<file path="config.mk">
export PLATFORM = ihp-sg13g2
export DESIGN_NAME = fft_frame_packer
export DESIGN_NICKNAME = d
export VERILOG_FILES = /design/src/rtl/fft_frame_packer.sv
export SDC_FILE = /design/constraint.sdc
export NUM_CORES = 1
export LEC_CHECK = 0
export BUFFER_PORTS_ARGS = -buffer_cell sg13g2_buf_2
export CAP_MARGIN = 10
export CORE_AREA = 22 22 263 266
export DETAILED_ROUTE_END_ITERATION = 10
export DIE_AREA = 0 0 285 288
export PLACE_DENSITY_LB_ADDON = 0.1
export SYNTH_ARGS = -nofsm -noshare
export SYNTH_HDL_FRONTEND = slang
export SYNTH_SLANG_ARGS = --single-unit
</file>
<file path="constraint.sdc">
create_clock -name aclk -period 3.48 [get_ports aclk]
set_input_delay 0.696 -clock aclk [delete_from_list [all_inputs] [get_ports aclk]]
set_output_delay 0.696 -clock aclk [all_outputs]
set_load 0.05 [all_outputs]
</file>
<file path="src/rtl/fft_frame_packer.sv">
// PCM sample buffer feeding an FFT core: int16 -> IEEE-754 single, packed as complex {Im=0, Re}, framed with tlast.
// Optional build macro ZERO_PAD_EN: each frame is FRAME_LEN/2 samples followed by FRAME_LEN/2 zero words.
module fft_frame_packer #(
    parameter int          FRAME_LEN  = 128,
    parameter int          FIFO_DEPTH = 16,
    parameter logic [15:0] CFG_WORD   = 16'h0003
) (
    input  logic        aclk,
    input  logic        aresetn,
    input  logic [15:0] pcm_tdata,
    input  logic        pcm_tvalid,
    output logic        pcm_tready,
    output logic [15:0] m_axis_config_tdata,
    output logic        m_axis_config_tvalid,
    input  logic        m_axis_config_tready,
    output logic [63:0] m_axis_data_tdata,
    output logic        m_axis_data_tvalid,
    input  logic        m_axis_data_tready,
    output logic        m_axis_data_tlast,
    output logic        frame_done
);

    localparam int CNT_W = $clog2(FRAME_LEN);
    localparam int PTR_W = $clog2(FIFO_DEPTH);
    localparam logic [CNT_W-1:0] LAST_IDX = CNT_W'(FRAME_LEN - 1);
`ifdef ZERO_PAD_EN
    localparam logic [CNT_W-1:0] HALF_LAST_IDX = CNT_W'(FRAME_LEN / 2 - 1);
`endif

    typedef enum logic [1:0] {
        ST_CFG = 2'd0,
        ST_RUN = 2'd1,
        ST_PAD = 2'd2
    } state_t;

    // Exact int16 -> float: every 16-bit magnitude fits in the 24-bit significand.
    function automatic logic [31:0] int16_to_float(input logic [15:0] x);
        logic [15:0] mag;
        logic [3:0]  msb;
        logic [23:0] aligned;
        logic [7:0]  expo;
        mag = x[15] ? (~x + 16'd1) : x;
        msb = 4'd0;
        for (int i = 0; i < 16; i++) begin
            if (mag[i]) msb = 4'(i);
        end
        aligned = {8'h00, mag} << (5'd23 - {1'b0, msb});
        expo    = 8'd127 + {4'h0, msb};
        return (mag == 16'd0) ? 32'h0 : {x[15], expo, aligned[22:0]};
    endfunction

    state_t            state_q;
    logic              ready_en_q;
    logic [15:0]       cfg_tdata_q;
    logic              cfg_tvalid_q;
    logic [63:0]       data_tdata_q;
    logic              data_tvalid_q;
    logic              data_tlast_q;
    logic              frame_done_q;
    logic [CNT_W-1:0]  word_cnt_q;

    logic [15:0]       mem [FIFO_DEPTH];
    logic [PTR_W-1:0]  wr_ptr_q;
    logic [PTR_W-1:0]  rd_ptr_q;
    logic [PTR_W:0]    count_q;

    logic              fifo_full;
    logic              fifo_empty;
    logic              fifo_push;
    logic              fifo_pop;
    logic              out_free;
    logic              data_hs;
    logic [CNT_W-1:0]  load_idx;
    logic [31:0]       head_float;

    assign fifo_full  = (count_q == (PTR_W + 1)'(FIFO_DEPTH));
    assign fifo_empty = (count_q == '0);
    assign pcm_tready = ready_en_q & ~fifo_full;
    assign fifo_push  = pcm_tvalid & pcm_tready;
    assign out_free   = ~data_tvalid_q | m_axis_data_tready;
    assign data_hs    = data_tvalid_q & m_axis_data_tready;
    assign fifo_pop   = (state_q == ST_RUN) & out_free & ~fifo_empty;
    assign head_float = int16_to_float(mem[rd_ptr_q]);

    // Index of the word about to be loaded: the current word (if any) is leaving on this edge.
    assign load_idx = data_tvalid_q ? (word_cnt_q + 1'b1) : word_cnt_q;

    // NOTE: sample storage has no reset; the pointers and count alone define what is valid.
    always_ff @(posedge aclk) begin
        if (fifo_push) mem[wr_ptr_q] <= pcm_tdata;
    end

    // NOTE: sequential state uses non-blocking assignments only, so every register sees pre-edge values.
    always_ff @(posedge aclk or negedge aresetn) begin
        if (!aresetn) begin
            wr_ptr_q <= '0;
            rd_ptr_q <= '0;
            count_q  <= '0;
        end else begin
            if (fifo_push) wr_ptr_q <= wr_ptr_q + 1'b1;
            if (fifo_pop)  rd_ptr_q <= rd_ptr_q + 1'b1;
            case ({fifo_push, fifo_pop})
                2'b10:   count_q <= count_q + 1'b1;
                2'b01:   count_q <= count_q - 1'b1;
                default: count_q <= count_q;
            endcase
        end
    end

    always_ff @(posedge aclk or negedge aresetn) begin
        if (!aresetn) begin
            state_q       <= ST_CFG;
            ready_en_q    <= 1'b0;
            cfg_tdata_q   <= '0;
            cfg_tvalid_q  <= 1'b0;
            data_tdata_q  <= '0;
            data_tvalid_q <= 1'b0;
            data_tlast_q  <= 1'b0;
            frame_done_q  <= 1'b0;
            word_cnt_q    <= '0;
        end else begin
            ready_en_q   <= 1'b1;
            cfg_tdata_q  <= CFG_WORD;
            frame_done_q <= data_hs & data_tlast_q;
            if (data_hs) word_cnt_q <= word_cnt_q + 1'b1;

            case (state_q)
                ST_CFG: begin
                    if (cfg_tvalid_q && m_axis_config_tready) begin
                        cfg_tvalid_q <= 1'b0;
                        state_q      <= ST_RUN;
                    end else begin
                        cfg_tvalid_q <= 1'b1;
                    end
                end
                ST_RUN: begin
                    if (fifo_pop) begin
                        data_tdata_q  <= {32'h0, head_float};
                        data_tvalid_q <= 1'b1;
                        data_tlast_q  <= (load_idx == LAST_IDX);
`ifdef ZERO_PAD_EN
                        if (load_idx == HALF_LAST_IDX) state_q <= ST_PAD;
`endif
                    end else if (m_axis_data_tready) begin
                        data_tvalid_q <= 1'b0;
                        data_tlast_q  <= 1'b0;
                    end
                end
`ifdef ZERO_PAD_EN
                ST_PAD: begin
                    if (out_free) begin
                        data_tdata_q  <= '0;
                        data_tvalid_q <= 1'b1;
                        data_tlast_q  <= (load_idx == LAST_IDX);
                        if (load_idx == LAST_IDX) state_q <= ST_RUN;
                    end
                end
`endif
                default: state_q <= ST_CFG;
            endcase
        end
    end

    assign m_axis_config_tdata  = cfg_tdata_q;
    assign m_axis_config_tvalid = cfg_tvalid_q;
    assign m_axis_data_tdata    = data_tdata_q;
    assign m_axis_data_tvalid   = data_tvalid_q;
    assign m_axis_data_tlast    = data_tlast_q;
    assign frame_done           = frame_done_q;

endmodule
</file>
**Yosys cells after proc, flatten, opt, wreduce, memory -nomap -nowiden**

Memories as Yosys holds them, arrays and structs flattened.
Cells that the tools add are included.

- Register bits: 60
- Memory bits (writable): 256
- Output and inout port bits: 85
- Logic and storage cells: 76
- Memories: 1

- Add/subtract/negate cells: 8
- Equality and inequality tests: 6
- Shift-type cells: 1
- Mux-type cells: 27
- Bitwise logic cells: 12
- Reductions and logical operators: 9

Memory list:

| memory | depth | bits a word | read ports | clocked after memory_dff | wr ports | RTL line | text |
|---|---|---|---|---|---|---|---|
| mem | 16 | 16 | 1 | 0 | 1 | 62 | `logic [15:0] mem [FIFO_DEPTH];` |

Operator list:

| cell | count |
|---|---|
| 2-to-1 mux 4 bit | 12 |
| 2-to-1 mux 32 bit | 1 |
| left shift 16 x 5 -> 23 bit | 1 |
| adder 16 x 1 -> 16 bit, second input constant | 1 |
| zero test 16 bit | 1 |
| 2-to-1 mux 16 bit | 1 |
| inverter 16 bit | 1 |
| one-hot mux 5 bit (2 select lines) | 1 |
| adder 4 x 1 -> 4 bit, second input constant | 2 |
| adder 7 x 4 -> 8 bit, first input constant | 1 |
| adder 7 x 1 -> 7 bit, second input constant | 1 |
| == test 7 bit, second input constant | 1 |
| 2-to-1 mux 1 bit | 7 |
| 2-to-1 mux 7 bit | 1 |
| bitwise AND 1 bit | 6 |
| 2-to-1 mux 2 bit | 3 |
| AND reduction 2 bit | 3 |
| adder 5 x 1 -> 5 bit, second input constant | 1 |
| == test 5 bit, second input constant | 1 |
| zero test 5 bit | 1 |
| subtractor 5 x 1 -> 5 bit, second input constant | 1 |
| subtractor 5 x 4 -> 5 bit, first input constant | 1 |
| == test 2 x 1 -> 1 bit, second input constant | 2 |
| inverter 1 bit | 4 |
| 7 further kinds | 8 |

**Logic depth before layout (Yosys ltp)**

Gate-level depths: netlist of the first run.
An unclocked memory read counts as a cell.

- Word-level depth: 22
- Mapped depth: 22
- Depth with buffers taken out: 14

**Worst setup path before layout of the first run**

No wires, ideal clock.

- Kind: flip-flop to flip-flop
- Start: reg rd_ptr_q[0]
- End: reg data_tdata_q[18], in the netlist m_axis_data_tdata[18]
- Library setup time: 0.139 ns
- Arrival time: 2.795 ns
- Required time: 3.341 ns
- Path slack: 0.546 ns
- Cell stages (with the launch flop): 20
- Period minus slack after synthesis: 2.934 ns
- Cells stage by stage: dfrbpq_1 -> buf_8 -> buf_16 -> buf_16 -> buf_8 -> buf_2 -> buf_2 -> mux4_1 -> a22oi_1 -> and2_1 -> buf_1 -> nand3_1 -> and3_2 -> or4_1 -> nand2_1 -> buf_4 -> mux2_1 -> nor4_1 -> nand3_1 -> a221oi_1

- Longest elaborated chain between the ends: 22

Ends and longest elaborated chain:

| element | RTL line | text |
|---|---|---|
| from (decl) | 64 | `logic [PTR_W-1:0] rd_ptr_q;` |
| from (signal assigned) | 101 | `if (fifo_pop) rd_ptr_q <= rd_ptr_q + 1'b1;` |
| memory read (16 x 16 bit) * | n/a |  |
| inverter 16 bit | 42 | `mag = x[15] ? (~x + 16'd1) : x;` |
| adder 16 x 1 -> 16 bit | 42 |  |
| 2-to-1 mux 16 bit * | 42 |  |
| 2-to-1 mux 1 bit | 45 | `if (mag[i]) msb = 4'(i);` |
| 2-to-1 mux 2 bit (2 in series) | 45 |  |
| 2-to-1 mux 4 bit (12 in series) | 45 |  |
| subtractor 5 x 4 -> 5 bit | 47 | `aligned = {8'h00, mag} << (5'd23 - {1'b0, msb});` |
| left shift 16 x 5 -> 23 bit | 47 |  |
| 2-to-1 mux 32 bit * | 49 | `return (mag == 16'd0) ? 32'h0 : {x[15], expo, aligned[22:0]};` |
| to (signal assigned) | 138 | `data_tdata_q <= {32'h0, head_float};` |
| to (decl) | 56 | `logic [63:0] data_tdata_q;` |

Mark *: on every way between the ends. The rest lies on a longest branch, timed or not.
A chain may end at the register's enable or synchronous reset.

**Worst setup path in the final report of the first run**

- Start: reg rd_ptr_q[2]
- End: reg data_tdata_q[26], in the netlist m_axis_data_tdata[26]

- Longest elaborated chain between the ends: 21

Ends and longest elaborated chain:

| element | RTL line | text |
|---|---|---|
| memory read (16 x 16 bit) * | n/a |  |
| inverter 16 bit | 42 |  |
| adder 16 x 1 -> 16 bit | 42 |  |
| 2-to-1 mux 16 bit * | 42 |  |
| 2-to-1 mux 1 bit | 45 |  |
| 2-to-1 mux 2 bit (2 in series) | 45 |  |
| 2-to-1 mux 4 bit (12 in series) | 45 |  |
| adder 7 x 4 -> 8 bit | 48 | `expo = 8'd127 + {4'h0, msb};` |
| 2-to-1 mux 32 bit * | 49 |  |

Marked as above.

==> out/metrics.cfg, run 1 <==
[run_status]
run_status = complete, no violations

[sta]
relSlewSlack_pct = 74.4
min_period_ns = 3.26
finalCritPeriodShare_pct = 93.6
drv_fanout = 0
fmax_mhz = 307
finalSetupViolations = 0
tightest_slew_ns = 0.643
finalMaxSlewViolations = 0
rsz0062_at_grt = no
hold_viol_final = 0
tns_ns = 0
clock-skew-final_ns = 0.0108

[synthesis]
synth.avg_cell_area_um2 = 21.5
ys_top_cells_by_area = dfrbpq_1 (52%), mux2_1 (18%), mux4_1 (8.3%)
syn_area_um2 = 28800
synth_top_flop_cell = dfrbpq_1
syn-instance-count = 1338
yosysWarnings = 1
ys_types = 39
synth_top_area_share_pct = 51.6
yosysTopAreaCell = dfrbpq_1
ys_ff_latch = 303
seq_area_frac_synth_pct = 51.6

[cells_and_area]
fin_nets = 1725
drive_above_1_share_pct = 8.15
syn_to_final_growth_pct = 14.8
num_antenna_cells = 0

[worst_hold_path]
hp-class = reg2reg

[setup_path]
required_ns = 3.66
cp_top_family = simple AND/OR/NAND/NOR gates
cpPeakStageDelay_ns = 0.30
path_class = reg2reg
critPathBufInv = 3
cp_slowest_cell = and4_1
startpoint_type = flop
crit_arrival_ns = 3.44
path_cells = buf_1 -> mux4_1 -> nand2_1 -> and4_1 -> nand3_1 -> nor3_2 -> buf_1 -> a21oi_1 -> mux2_1 -> a22oi_1 -> o21ai_1 -> and2_1 -> buf_2 -> nand2_1 -> nor2_1 -> mux2_1 -> o21ai_1
cp_max_fo = 8
crit_path_end_kind = flop

[die]
n_tap_cell = 0
die_h_um = 288
die_w_um = 285
coreArea_um2 = 58200
rows = 64
start_util_pct = 49.4
dieArea_um2 = 82100
ioPinCount = 106

[cts]
clockBufferDepth = 3
cts_tree = done
worstSkewPairLatency_ns = 0.31
numCtsBuffers = 47
h-tree-depth = 3
cts.sinks = 303
ctsHoldBuffers = 0
clk_pin_slew_ns = 0.03
cts_root_buf = buf_8

[route]
detail_route.first_pass.iterations = 4
drt-initial-drc-count = 390
drt-total-wl_um = 54900
via_count = 10400
dr_wl_metal3_um = 26700
vias_per_cell = 6.12
ant_nets = 0
dr_wl_metal4_um = 1030
wl_metal2_um = 27100
avgRoutedWirePerCell_um = 32.2
highest_layer = Metal5
drt_drc_violations_left = 0

[global_routing]
grt_max_degree = 9
grt_use_total_pct = 8.60
overflow = 0
antenna_found_initial = 0
first_global_vias = 11100
grt_pass1_wl_um = 81800

[placement]
gp_congestion = 0.530
hpwl_um = 41500
portBuffers = 50

[run]
drv_cap = 0

[layout by cell type, fill, tap and decap left out, drive strengths merged]
cell type,n
nor3,29
nand3,41
mux4,63
nand3b,4
nor4,12
nand4,14
o21ai,41
tielo,55
a22oi,24
or4,5
and3,2
a21o,11
xnor2,26
and4,6
dfrbpq,303
nand2,77
xor2,7
or2,7
nor2b,12
tiehi,257
a221oi,16
nand2b,17
nor2,66
buf,253
a21oi,33
mux2,283
and2,16
or3,2
inv,23
[area by class of cell]
type / count / area [µm²]
Clock buffer: 49 / 2030
Clock inverter: 1 / 5.44
Fill cell: 3021 / 25200
Inverter: 22 / 120
Multi-Input combinational cell: 814 / 12100
Sequential cell: 303 / 14800
Tie cell: 312 / 2260
Timing Repair Buffer: 204 / 1650
[worst reg2reg max path, stage delays in order (launching register included)]
cell and delay, ns:
dfrbpq_1 0.26, buf_1 0.28, mux4_1 0.20, nand2_1 0.06, and4_1 0.30, nand3_1 0.18, nor3_2 0.16, buf_1 0.18
a21oi_1 0.16, mux2_1 0.18, a22oi_1 0.13, o21ai_1 0.20, and2_1 0.19, buf_2 0.14, nand2_1 0.12, nor2_1 0.12
mux2_1 0.19, o21ai_1 0.08
[path summary, 6_finish.rpt]
| check | from | endpoint | slack (ns) | cells past startpoint |
|---|---|---|---|---|
| setup / recovery | rd_ptr_q[2]$_DFFE_PN0P_ | m_axis_data_tdata[26]$_DFFE_PN0P_ | 0.22 | 17 |
| hold / removal | word_cnt_q[6]$_DFFE_PN0P_ | word_cnt_q[6]$_DFFE_PN0P_ | 0.28 | 1 |
| setup reg to reg | rd_ptr_q[2]$_DFFE_PN0P_ | m_axis_data_tdata[26]$_DFFE_PN0P_ | 0.22 | 17 |
| hold reg to reg | word_cnt_q[6]$_DFFE_PN0P_ | word_cnt_q[6]$_DFFE_PN0P_ | 0.28 | 1 |
| max in group asynchronous | aresetn | wr_ptr_q[2]$_DFFE_PN0P_ | 2.05 | 4 |
| min in group asynchronous | aresetn | m_axis_data_tdata[29]$_DFFE_PN0P_ | 0.64 | 1 |
[cell families after synthesis]
logic type             Yosys count  synth area share (%)
AND/OR/NAND/NOR                310                  9.61
other                            2                0.0505
AO/OA/AOI/OAI                  125                  4.55
flip-flops                     303                  51.6
XOR/XNOR                        33                  1.67
buffers and inverters          219                  6.29
multiplexers                   346                  26.2
[state kept, by name, summed over array words and instances, names as in the netlist]
signal,count
ready_en_q,1
word_cnt_q,7
wr_ptr_q,4
state_q,1
rd_ptr_q,4
count_q,5
frame_done,1
m_axis_data_tlast,1
m_axis_config_tvalid,1
m_axis_data_tvalid,1
m_axis_data_tdata,21
mem,256
[synth_stat cells, drive strengths merged, types with 11 or more instances]
master	count
a21o	11
inv	22
a221oi	16
nor2b	12
nand2b	17
xnor2	26
dfrbpq	303
nand2	77
a21oi	33
mux2	283
nand4	14
nor3	29
nor4	12
and2	16
o21ai	41
buf	197
nor2	66
nand3	41
a22oi	24
mux4	63
[layer usage]
layer,up-vias,track usage [%]
Metal4,2,0.0571
Metal2,4817,19.7
Metal1,5430,-
Metal5,-,0
Metal3,189,15.0
[repair_timing]
item | in CTS | in global routing
endpoints found under the hold margin | 0 | 0
endpoints found under the setup margin | 0 | 12
gates resized for setup | 0 | 6
setup buffers | 0 | 1
[per-stage QoR]
step	setup WS, ns	utilization (%)	hold WS (ns)	cell area, µm²	instances
2_1_floorplan	0.546	-	0.260	31000	1648
3_3_place_gp	0.208	53.2	0.272	30900	1654
3_5_place_dp	0.196	53.2	0.274	30900	1654
4_1_cts	0.179	56.7	0.281	33000	1704
5_1_grt	0.0142	56.7	0.292	33000	1705
6_report	0.222	56.7	0.277	33000	1705
Power of run 1 is left out: the tool's default activity adds up to more than one toggle a clock period on the data nets, which glitch-free logic cannot reach.
==> run 2, diff against run 1 <==
--- a/config.mk
+++ b/config.mk
@@ -7,10 +7,9 @@
 export LEC_CHECK = 0
 export BUFFER_PORTS_ARGS = -buffer_cell sg13g2_buf_2
 export CAP_MARGIN = 10
-export CORE_AREA = 22 22 263 266
+export CORE_AREA = 18 18 288 291
 export DETAILED_ROUTE_END_ITERATION = 10
-export DIE_AREA = 0 0 285 288
-export PLACE_DENSITY_LB_ADDON = 0.1
+export DIE_AREA = 0 0 306 309
 export SYNTH_ARGS = -nofsm -noshare
 export SYNTH_HDL_FRONTEND = slang
 export SYNTH_SLANG_ARGS = --single-unit
==> run 2 against run 1 <==
Compared with the run above: routed wire length is 0.89% lower; non-clock buffer count is 2 higher; register-to-register slack better by 0.02 ns; flip-flop and latch count stayed put; utilization is 11 points lower; fmax is 0.67% higher; via count is 1.8% higher; count of clock-buffer cells in the layout stayed put; cell count is 0.12% higher; clock skew is 0.0016 ns higher; critical path depth stayed put; critical endpoint is now m_axis_data_tdata[19]$_DFFE_PN0P_; largest cell class unchanged.
==> out/metrics.cfg, run 2 (same netlist as run 1, synthesis figures left out) <==
[sta]
drv_fanout = 0
clock-skew-final_ns = 0.0123
finalSetupViolations = 0
min_period_ns = 3.24
relSlewSlack_pct = 73.8
rsz0062_at_grt = yes
hold_viol_final = 0
finalMaxSlewViolations = 0
fmax_mhz = 309
finalCritPeriodShare_pct = 93.0
tns_ns = 0
hold_ws_ns = 0.280
tightest_slew_ns = 0.658

[global_routing]
grt_use_total_pct = 7.49
overflow = 0
grt_pass1_wl_um = 82700
first_global_vias = 11400
antenna_found_initial = 0
grt_max_degree = 9

[cells_and_area]
layout_commonest_cell = dfrbpq_1
layout_common_cells = dfrbpq_1 (303), mux2_1 (283), tiehi (257)
fin_nets = 1727
syn_to_final_growth_pct = 15.0
drive_above_1_share_pct = 8.20
finalInstanceArea_um2 = 33000
num_antenna_cells = 0
largest_reg_flops = 256
top_register = mem
final_core_util_pct = 45.6

[placement]
place_area_um2 = 31000
hpwl_um = 41200
portBuffers = 50
gp_congestion = 0.471

[route]
detail_route.first_pass.iterations = 4
dr_wl_metal4_um = 1270
drt-total-wl_um = 54400
wl_metal2_um = 26300
drt_drc_violations_left = 0
ant_nets = 0
drt-initial-drc-count = 517
avgRoutedWirePerCell_um = 31.9
vias_per_cell = 6.22
via_count = 10600
dr_wl_metal3_um = 26800

[cts]
cts_tree = done
worstSkewPairLatency_ns = 0.32
numCtsBuffers = 47
cts_root_buf = buf_8
clockBufferDepth = 3
cts.sinks = 303
clk_pin_slew_ns = 0.03
h-tree-depth = 3

[die]
die_w_um = 306
rows = 71
n_tap_cell = 0
coreArea_um2 = 72400
start_util_pct = 39.7
die_h_um = 309
dieArea_um2 = 94600
ioPinCount = 106

[setup_path]
path_class = reg2reg
required_ns = 3.65
crit_arrival_ns = 3.41
worst-r2r-cell-count = 17
rrSetupSlack_ns = 0.24
startpoint_type = flop
reg2reg_from = rd_ptr_q[0]$_DFFE_PN0P_
crit_end = m_axis_data_tdata[19]$_DFFE_PN0P_
reg2reg_to = m_axis_data_tdata[19]$_DFFE_PN0P_
cp_max_fo = 8
crit_path_end_kind = flop
crit_start = rd_ptr_q[0]$_DFFE_PN0P_

[run]
drv_cap = 0

[worst_hold_path]
hp-start = m_axis_data_tdata[17]$_DFFE_PN0P_
hp-class = reg2reg

[run_status]
run_status = complete, no violations

## run 2: cell types whose count changed in the layout (fill, tap and decap cells not counted)
cell     change
nor3_1       -1
nor4_1       -1
buf_2        -4
buf_4        +4
nor4_2       +1
nand2_1      +1
nand2_2      -1
buf_1        +2
nor3_2       +1
## run 2: worst max-delay path, cell delays in order, from the launching register on
cell,delay [ns]
dfrbpq_1,0.20
buf_1,0.20
buf_2,0.22
buf_1,0.29
mux4_1,0.31
a22oi_1,0.10
and2_1,0.16
buf_1,0.19
xor2_1,0.10
a21oi_1,0.09
a221oi_1,0.11
a21o_1,0.16
nor2_2,0.07
buf_1,0.19
o21ai_1,0.16
nor4_2,0.25
nand3_1,0.13
a221oi_1,0.14
## run 2: per-stage QoR
stage | instances | setup slack (ns)
after global routing | 1707 | -0.0218
after detailed placement | 1657 | 0.167
after global placement | 1657 | 0.268
after floorplan | 1648 | 0.546
after CTS | 1707 | 0.138
final | 1707 | 0.243
## run 2: repair_timing
item                                    4_1_cts  5_1_grt
hold buffers                                  0        0
endpoints found under the setup margin        0       11
setup buffers                                 0        0
resized for setup                             0        5
hold endpoints to repair                      0        0
## run 2: worst min-delay path by stage
stage / end / cells past startpoint / slack, ns
3_5_place_dp: m_axis_data_tdata[13]$_DFFE_PN0P_ / 2 / 0.28
2_1_floorplan: word_cnt_q[2]$_DFFE_PN0P_ / 1 / 0.26
5_1_grt: frame_done$_DFF_PN0_ / 1 / 0.30
6_report: m_axis_data_tdata[17]$_DFFE_PN0P_ / 2 / 0.28
4_1_cts: m_axis_data_tdata[10]$_DFFE_PN0P_ / 2 / 0.29
3_3_place_gp: word_cnt_q[6]$_DFFE_PN0P_ / 1 / 0.27
## run 2: area by class of cell
type,count,area (µm²)
flip-flops and latches,303,14800
repair buffers,206,1690
clock buffers,49,2030
fillers,4105,39300
tie cells,312,2260
clock inverters,1,5.44
inverters,22,120
multi-input cells,814,12100
## run 2: routing by layer
metal	up-vias	share of wire, %	track usage, %
Metal5	-	0.042	0
Metal4	4	2.3	0.132
Metal3	201	49	13.3
Metal2	4979	48	16.9
Metal1	5441	-	-
Power of run 2 is left out for the same reason.
==> run 3, diff against run 2 <==
--- a/config.mk
+++ b/config.mk
@@ -5,11 +5,13 @@
 export SDC_FILE = /design/constraint.sdc
 export NUM_CORES = 1
 export LEC_CHECK = 0
+export ABC_AREA = 1
 export BUFFER_PORTS_ARGS = -buffer_cell sg13g2_buf_2
 export CAP_MARGIN = 10
-export CORE_AREA = 18 18 288 291
+export CORE_AREA = 18 18 286 289
+export CTS_BUF_LIST = sg13g2_buf_8
 export DETAILED_ROUTE_END_ITERATION = 10
-export DIE_AREA = 0 0 306 309
+export DIE_AREA = 0 0 304 307
 export SYNTH_ARGS = -nofsm -noshare
 export SYNTH_HDL_FRONTEND = slang
 export SYNTH_SLANG_ARGS = --single-unit
==> run 3 against run 2 <==
Compared with the run above: synthesized cell count is 41% higher; die area is 1.3% lower; fmax rose by 1.2%; worst setup slack improved by 0.039 ns; global-route usage rose by 0.73 points; critical path type unchanged; highest routed layer unchanged.
==> out/metrics.cfg, run 3 <==
[setup_path]
startpoint_type = flop
required_ns = 3.65
cp_max_fo = 8
crit_path_end_kind = flop
rrSetupSlack_ns = 0.28
path_class = reg2reg
crit_arrival_ns = 3.36

[sta]
tightest_slew_ns = 0.424
relSlewSlack_pct = 83.1
min_period_ns = 3.20
hold_viol_final = 0
finalMaxSlewViolations = 0
finalCritPeriodShare_pct = 91.9
drv_fanout = 0
finalSetupViolations = 0
clock-skew-final_ns = 0.0137
fmax_mhz = 313
tns_ns = 0

[global_routing]
antenna_found_initial = 0
grt_max_degree = 9
gr-usage-metal2_pct = 19.6
grt_pass1_wl_um = 91400
grt_use_total_pct = 8.22
grt-busiest-layer = Metal2
grt_use_metal3_pct = 13.7
use_metal4_pct = 0.0829
first_global_vias = 13600
overflow = 0

[synthesis]
ys_top_cells_by_count = nand2_1 (466), dfrbpq_1 (303), o21ai_1 (298)
ys_top_cells_by_area = dfrbpq_1 (52%), nand2_1 (12%), o21ai_1 (9.5%)
syn-instance-count = 1887
synth_most_common_cell = nand2_1
seq_area_frac_synth_pct = 52.2
yosysTopAreaCell = dfrbpq_1
yosysWarnings = 1
synth_top_area_share_pct = 52.2
synth_top_flop_cell = dfrbpq_1
syn_area_um2 = 28400
synth.avg_cell_area_um2 = 15.1
ys_ff_latch = 303
ys_types = 36

[cts]
worstSkewPairLatency_ns = 0.29
clk_pin_slew_ns = 0.03
h-tree-depth = 3
cts_root_buf = buf_8
cts_tree = done
cts.sinks = 303
clockBufferDepth = 3
numCtsBuffers = 47
ctsHoldBuffers = 0

[route]
drt_drc_violations_left = 0
via_count = 13400
vias_per_cell = 5.79
ant_nets = 0
drt-total-wl_um = 59700
detail_route.first_pass.iterations = 4
drt-initial-drc-count = 614
avgRoutedWirePerCell_um = 25.7

[cells_and_area]
syn_to_final_growth_pct = 13.0
layout_commonest_cell = nand2_1
fin_nets = 2340
layout_common_cells = nand2_1 (466), dfrbpq_1 (301), o21ai_1 (298)
largest_reg_flops = 256
num_antenna_cells = 0
nFillCells = 4441
drive_above_1_share_pct = 7.41
top_register = mem
final_core_util_pct = 44.8

[placement]
portBuffers = 50
hpwl_um = 45700
gp_congestion = 0.500

[pwr]
power_mw = 15.9
p_per_area_nw_per_um2 = 496
p_leak_nw = 2590
vdd.ir_drop.worst_mv = 17.6

[die]
die_h_um = 307
start_util_pct = 39.6
ioPinCount = 106
dieArea_um2 = 93300
coreArea_um2 = 71800
n_tap_cell = 0
rows = 71
die_w_um = 304

[run_status]
run_status = complete, no violations

[run]
drv_cap = 0

[worst_hold_path]
hp-class = reg2reg

[run 3: cell types whose count changed after synthesis, moves of 13 or more]
cell | before | now
nand2_1 | 75 | 466
mux2_1 | 283 | 2
o21ai_1 | 41 | 298
nand3_1 | 41 | 187
nand2b_1 | 17 | 103
mux4_1 | 63 | 0
inv_1 | 22 | 82
nand2_2 | 2 | 27
a21oi_1 | 32 | 54
buf_1 | 163 | 145
nor2_1 | 62 | 46
nor3_1 | 28 | 12
and2_1 | 16 | 3
nor2b_1 | 12 | 25
[run 3: power breakdown]
part | switching, mW | total [mW] | internal, mW
clock network | 0.875 | 1.92 | 1.04
logic | 4.25 | 6.71 | 2.46
registers | 0.524 | 7.31 | 6.79
[run 3: cell families (layout without fill, tap and decap cells)]
| group | after synthesis | count (layout) | synth area share [%] |
|---|---|---|---|
| simple gates | 900 | 900 | 26.0 |
| compound gates | 383 | 383 | 12.5 |
| flops | 303 | 303 | 52.2 |
| buf+inv | 278 | 401 | 8.19 |
| xor+xnor | 19 | 19 | 0.969 |
| other cells | 2 | 312 | 0.0510 |
| mux | 2 | 2 | 0.128 |
[run 3: repair_timing]
item	4_1_cts	5_1_grt
setup buffers	0	15
gates resized for setup	0	13
setup endpoints to repair	0	19
[run 3: stage by stage]
step,worst slack (ns),hold slack [ns],instances,area [µm²]
after floorplan,0.969,0.261,2197,30700
after global placement,0.267,0.273,2255,30800
after detailed placement,0.0563,0.276,2255,30800
after CTS,0.0850,0.288,2305,32000
after global routing,-0.0116,0.298,2320,32100
final,0.283,0.285,2320,32100
[run 3: metal layers]
metal   part of all wire (%)  wire length (µm)  up-vias
Metal2                    51             30500     6232
Metal1                     -                 -     6929
Metal5                 0.049                29        -
Metal3                    46             27300      272
Metal4                   3.2              1900        2
[run 3: area by class of cell]
type | count | area [µm²] | share of cell area [%]
Clock inverter | 1 | 5.44 | 0.0169
Timing Repair Buffer | 263 | 2070 | 6.45
Tie cell | 312 | 2260 | 7.04
Sequential cell | 303 | 14800 | 46.2
Inverter | 88 | 530 | 1.65
Clock buffer | 49 | 1160 | 3.60
Multi-Input combinational cell | 1304 | 11300 | 35.1
[run 3: worst max-delay path, cell delays in order, from the launching register on]
cell and delay [ns]:
dfrbpq_2 0.27, inv_4 0.10, buf_2 0.16, a21oi_2 0.08, nand3_1 0.18, nand3_1 0.10
nand2_2 0.11, nor2_1 0.09, nand3_1 0.16, nor2_2 0.10, nand3_1 0.15, nor2_2 0.13
nand3_1 0.13, nor3_2 0.15, nand3_1 0.12, buf_1 0.11, nand2_2 0.04, nand2_2 0.05
nand2_2 0.06, nand2_2 0.10, nand2_2 0.10, buf_2 0.14, nand2_1 0.08, nand2_1 0.08
nand2_2 0.06, nand2_1 0.05, nand3_1 0.09, a21oi_1 0.07
[run 3: final timing paths]
| check | start | end | cells past startpoint |
|---|---|---|---|
| hold / removal | word_cnt_q[4]$_DFFE_PN0P_ | word_cnt_q[4]$_DFFE_PN0P_ | 2 |
| min in group asynchronous | aresetn | m_axis_data_tdata[13]$_DFFE_PN0P_ | 1 |
| setup / recovery | rd_ptr_q[2]$_DFFE_PN0P_ | m_axis_data_tdata[21]$_DFFE_PN0P_ | 27 |
| hold reg to reg | word_cnt_q[4]$_DFFE_PN0P_ | word_cnt_q[4]$_DFFE_PN0P_ | 2 |
| setup reg to reg | rd_ptr_q[2]$_DFFE_PN0P_ | m_axis_data_tdata[21]$_DFFE_PN0P_ | 27 |
| max in group asynchronous | aresetn | rd_ptr_q[0]$_DFFE_PN0P_ | 3 |
Note: power is estimated with default switching activity, not from simulation.
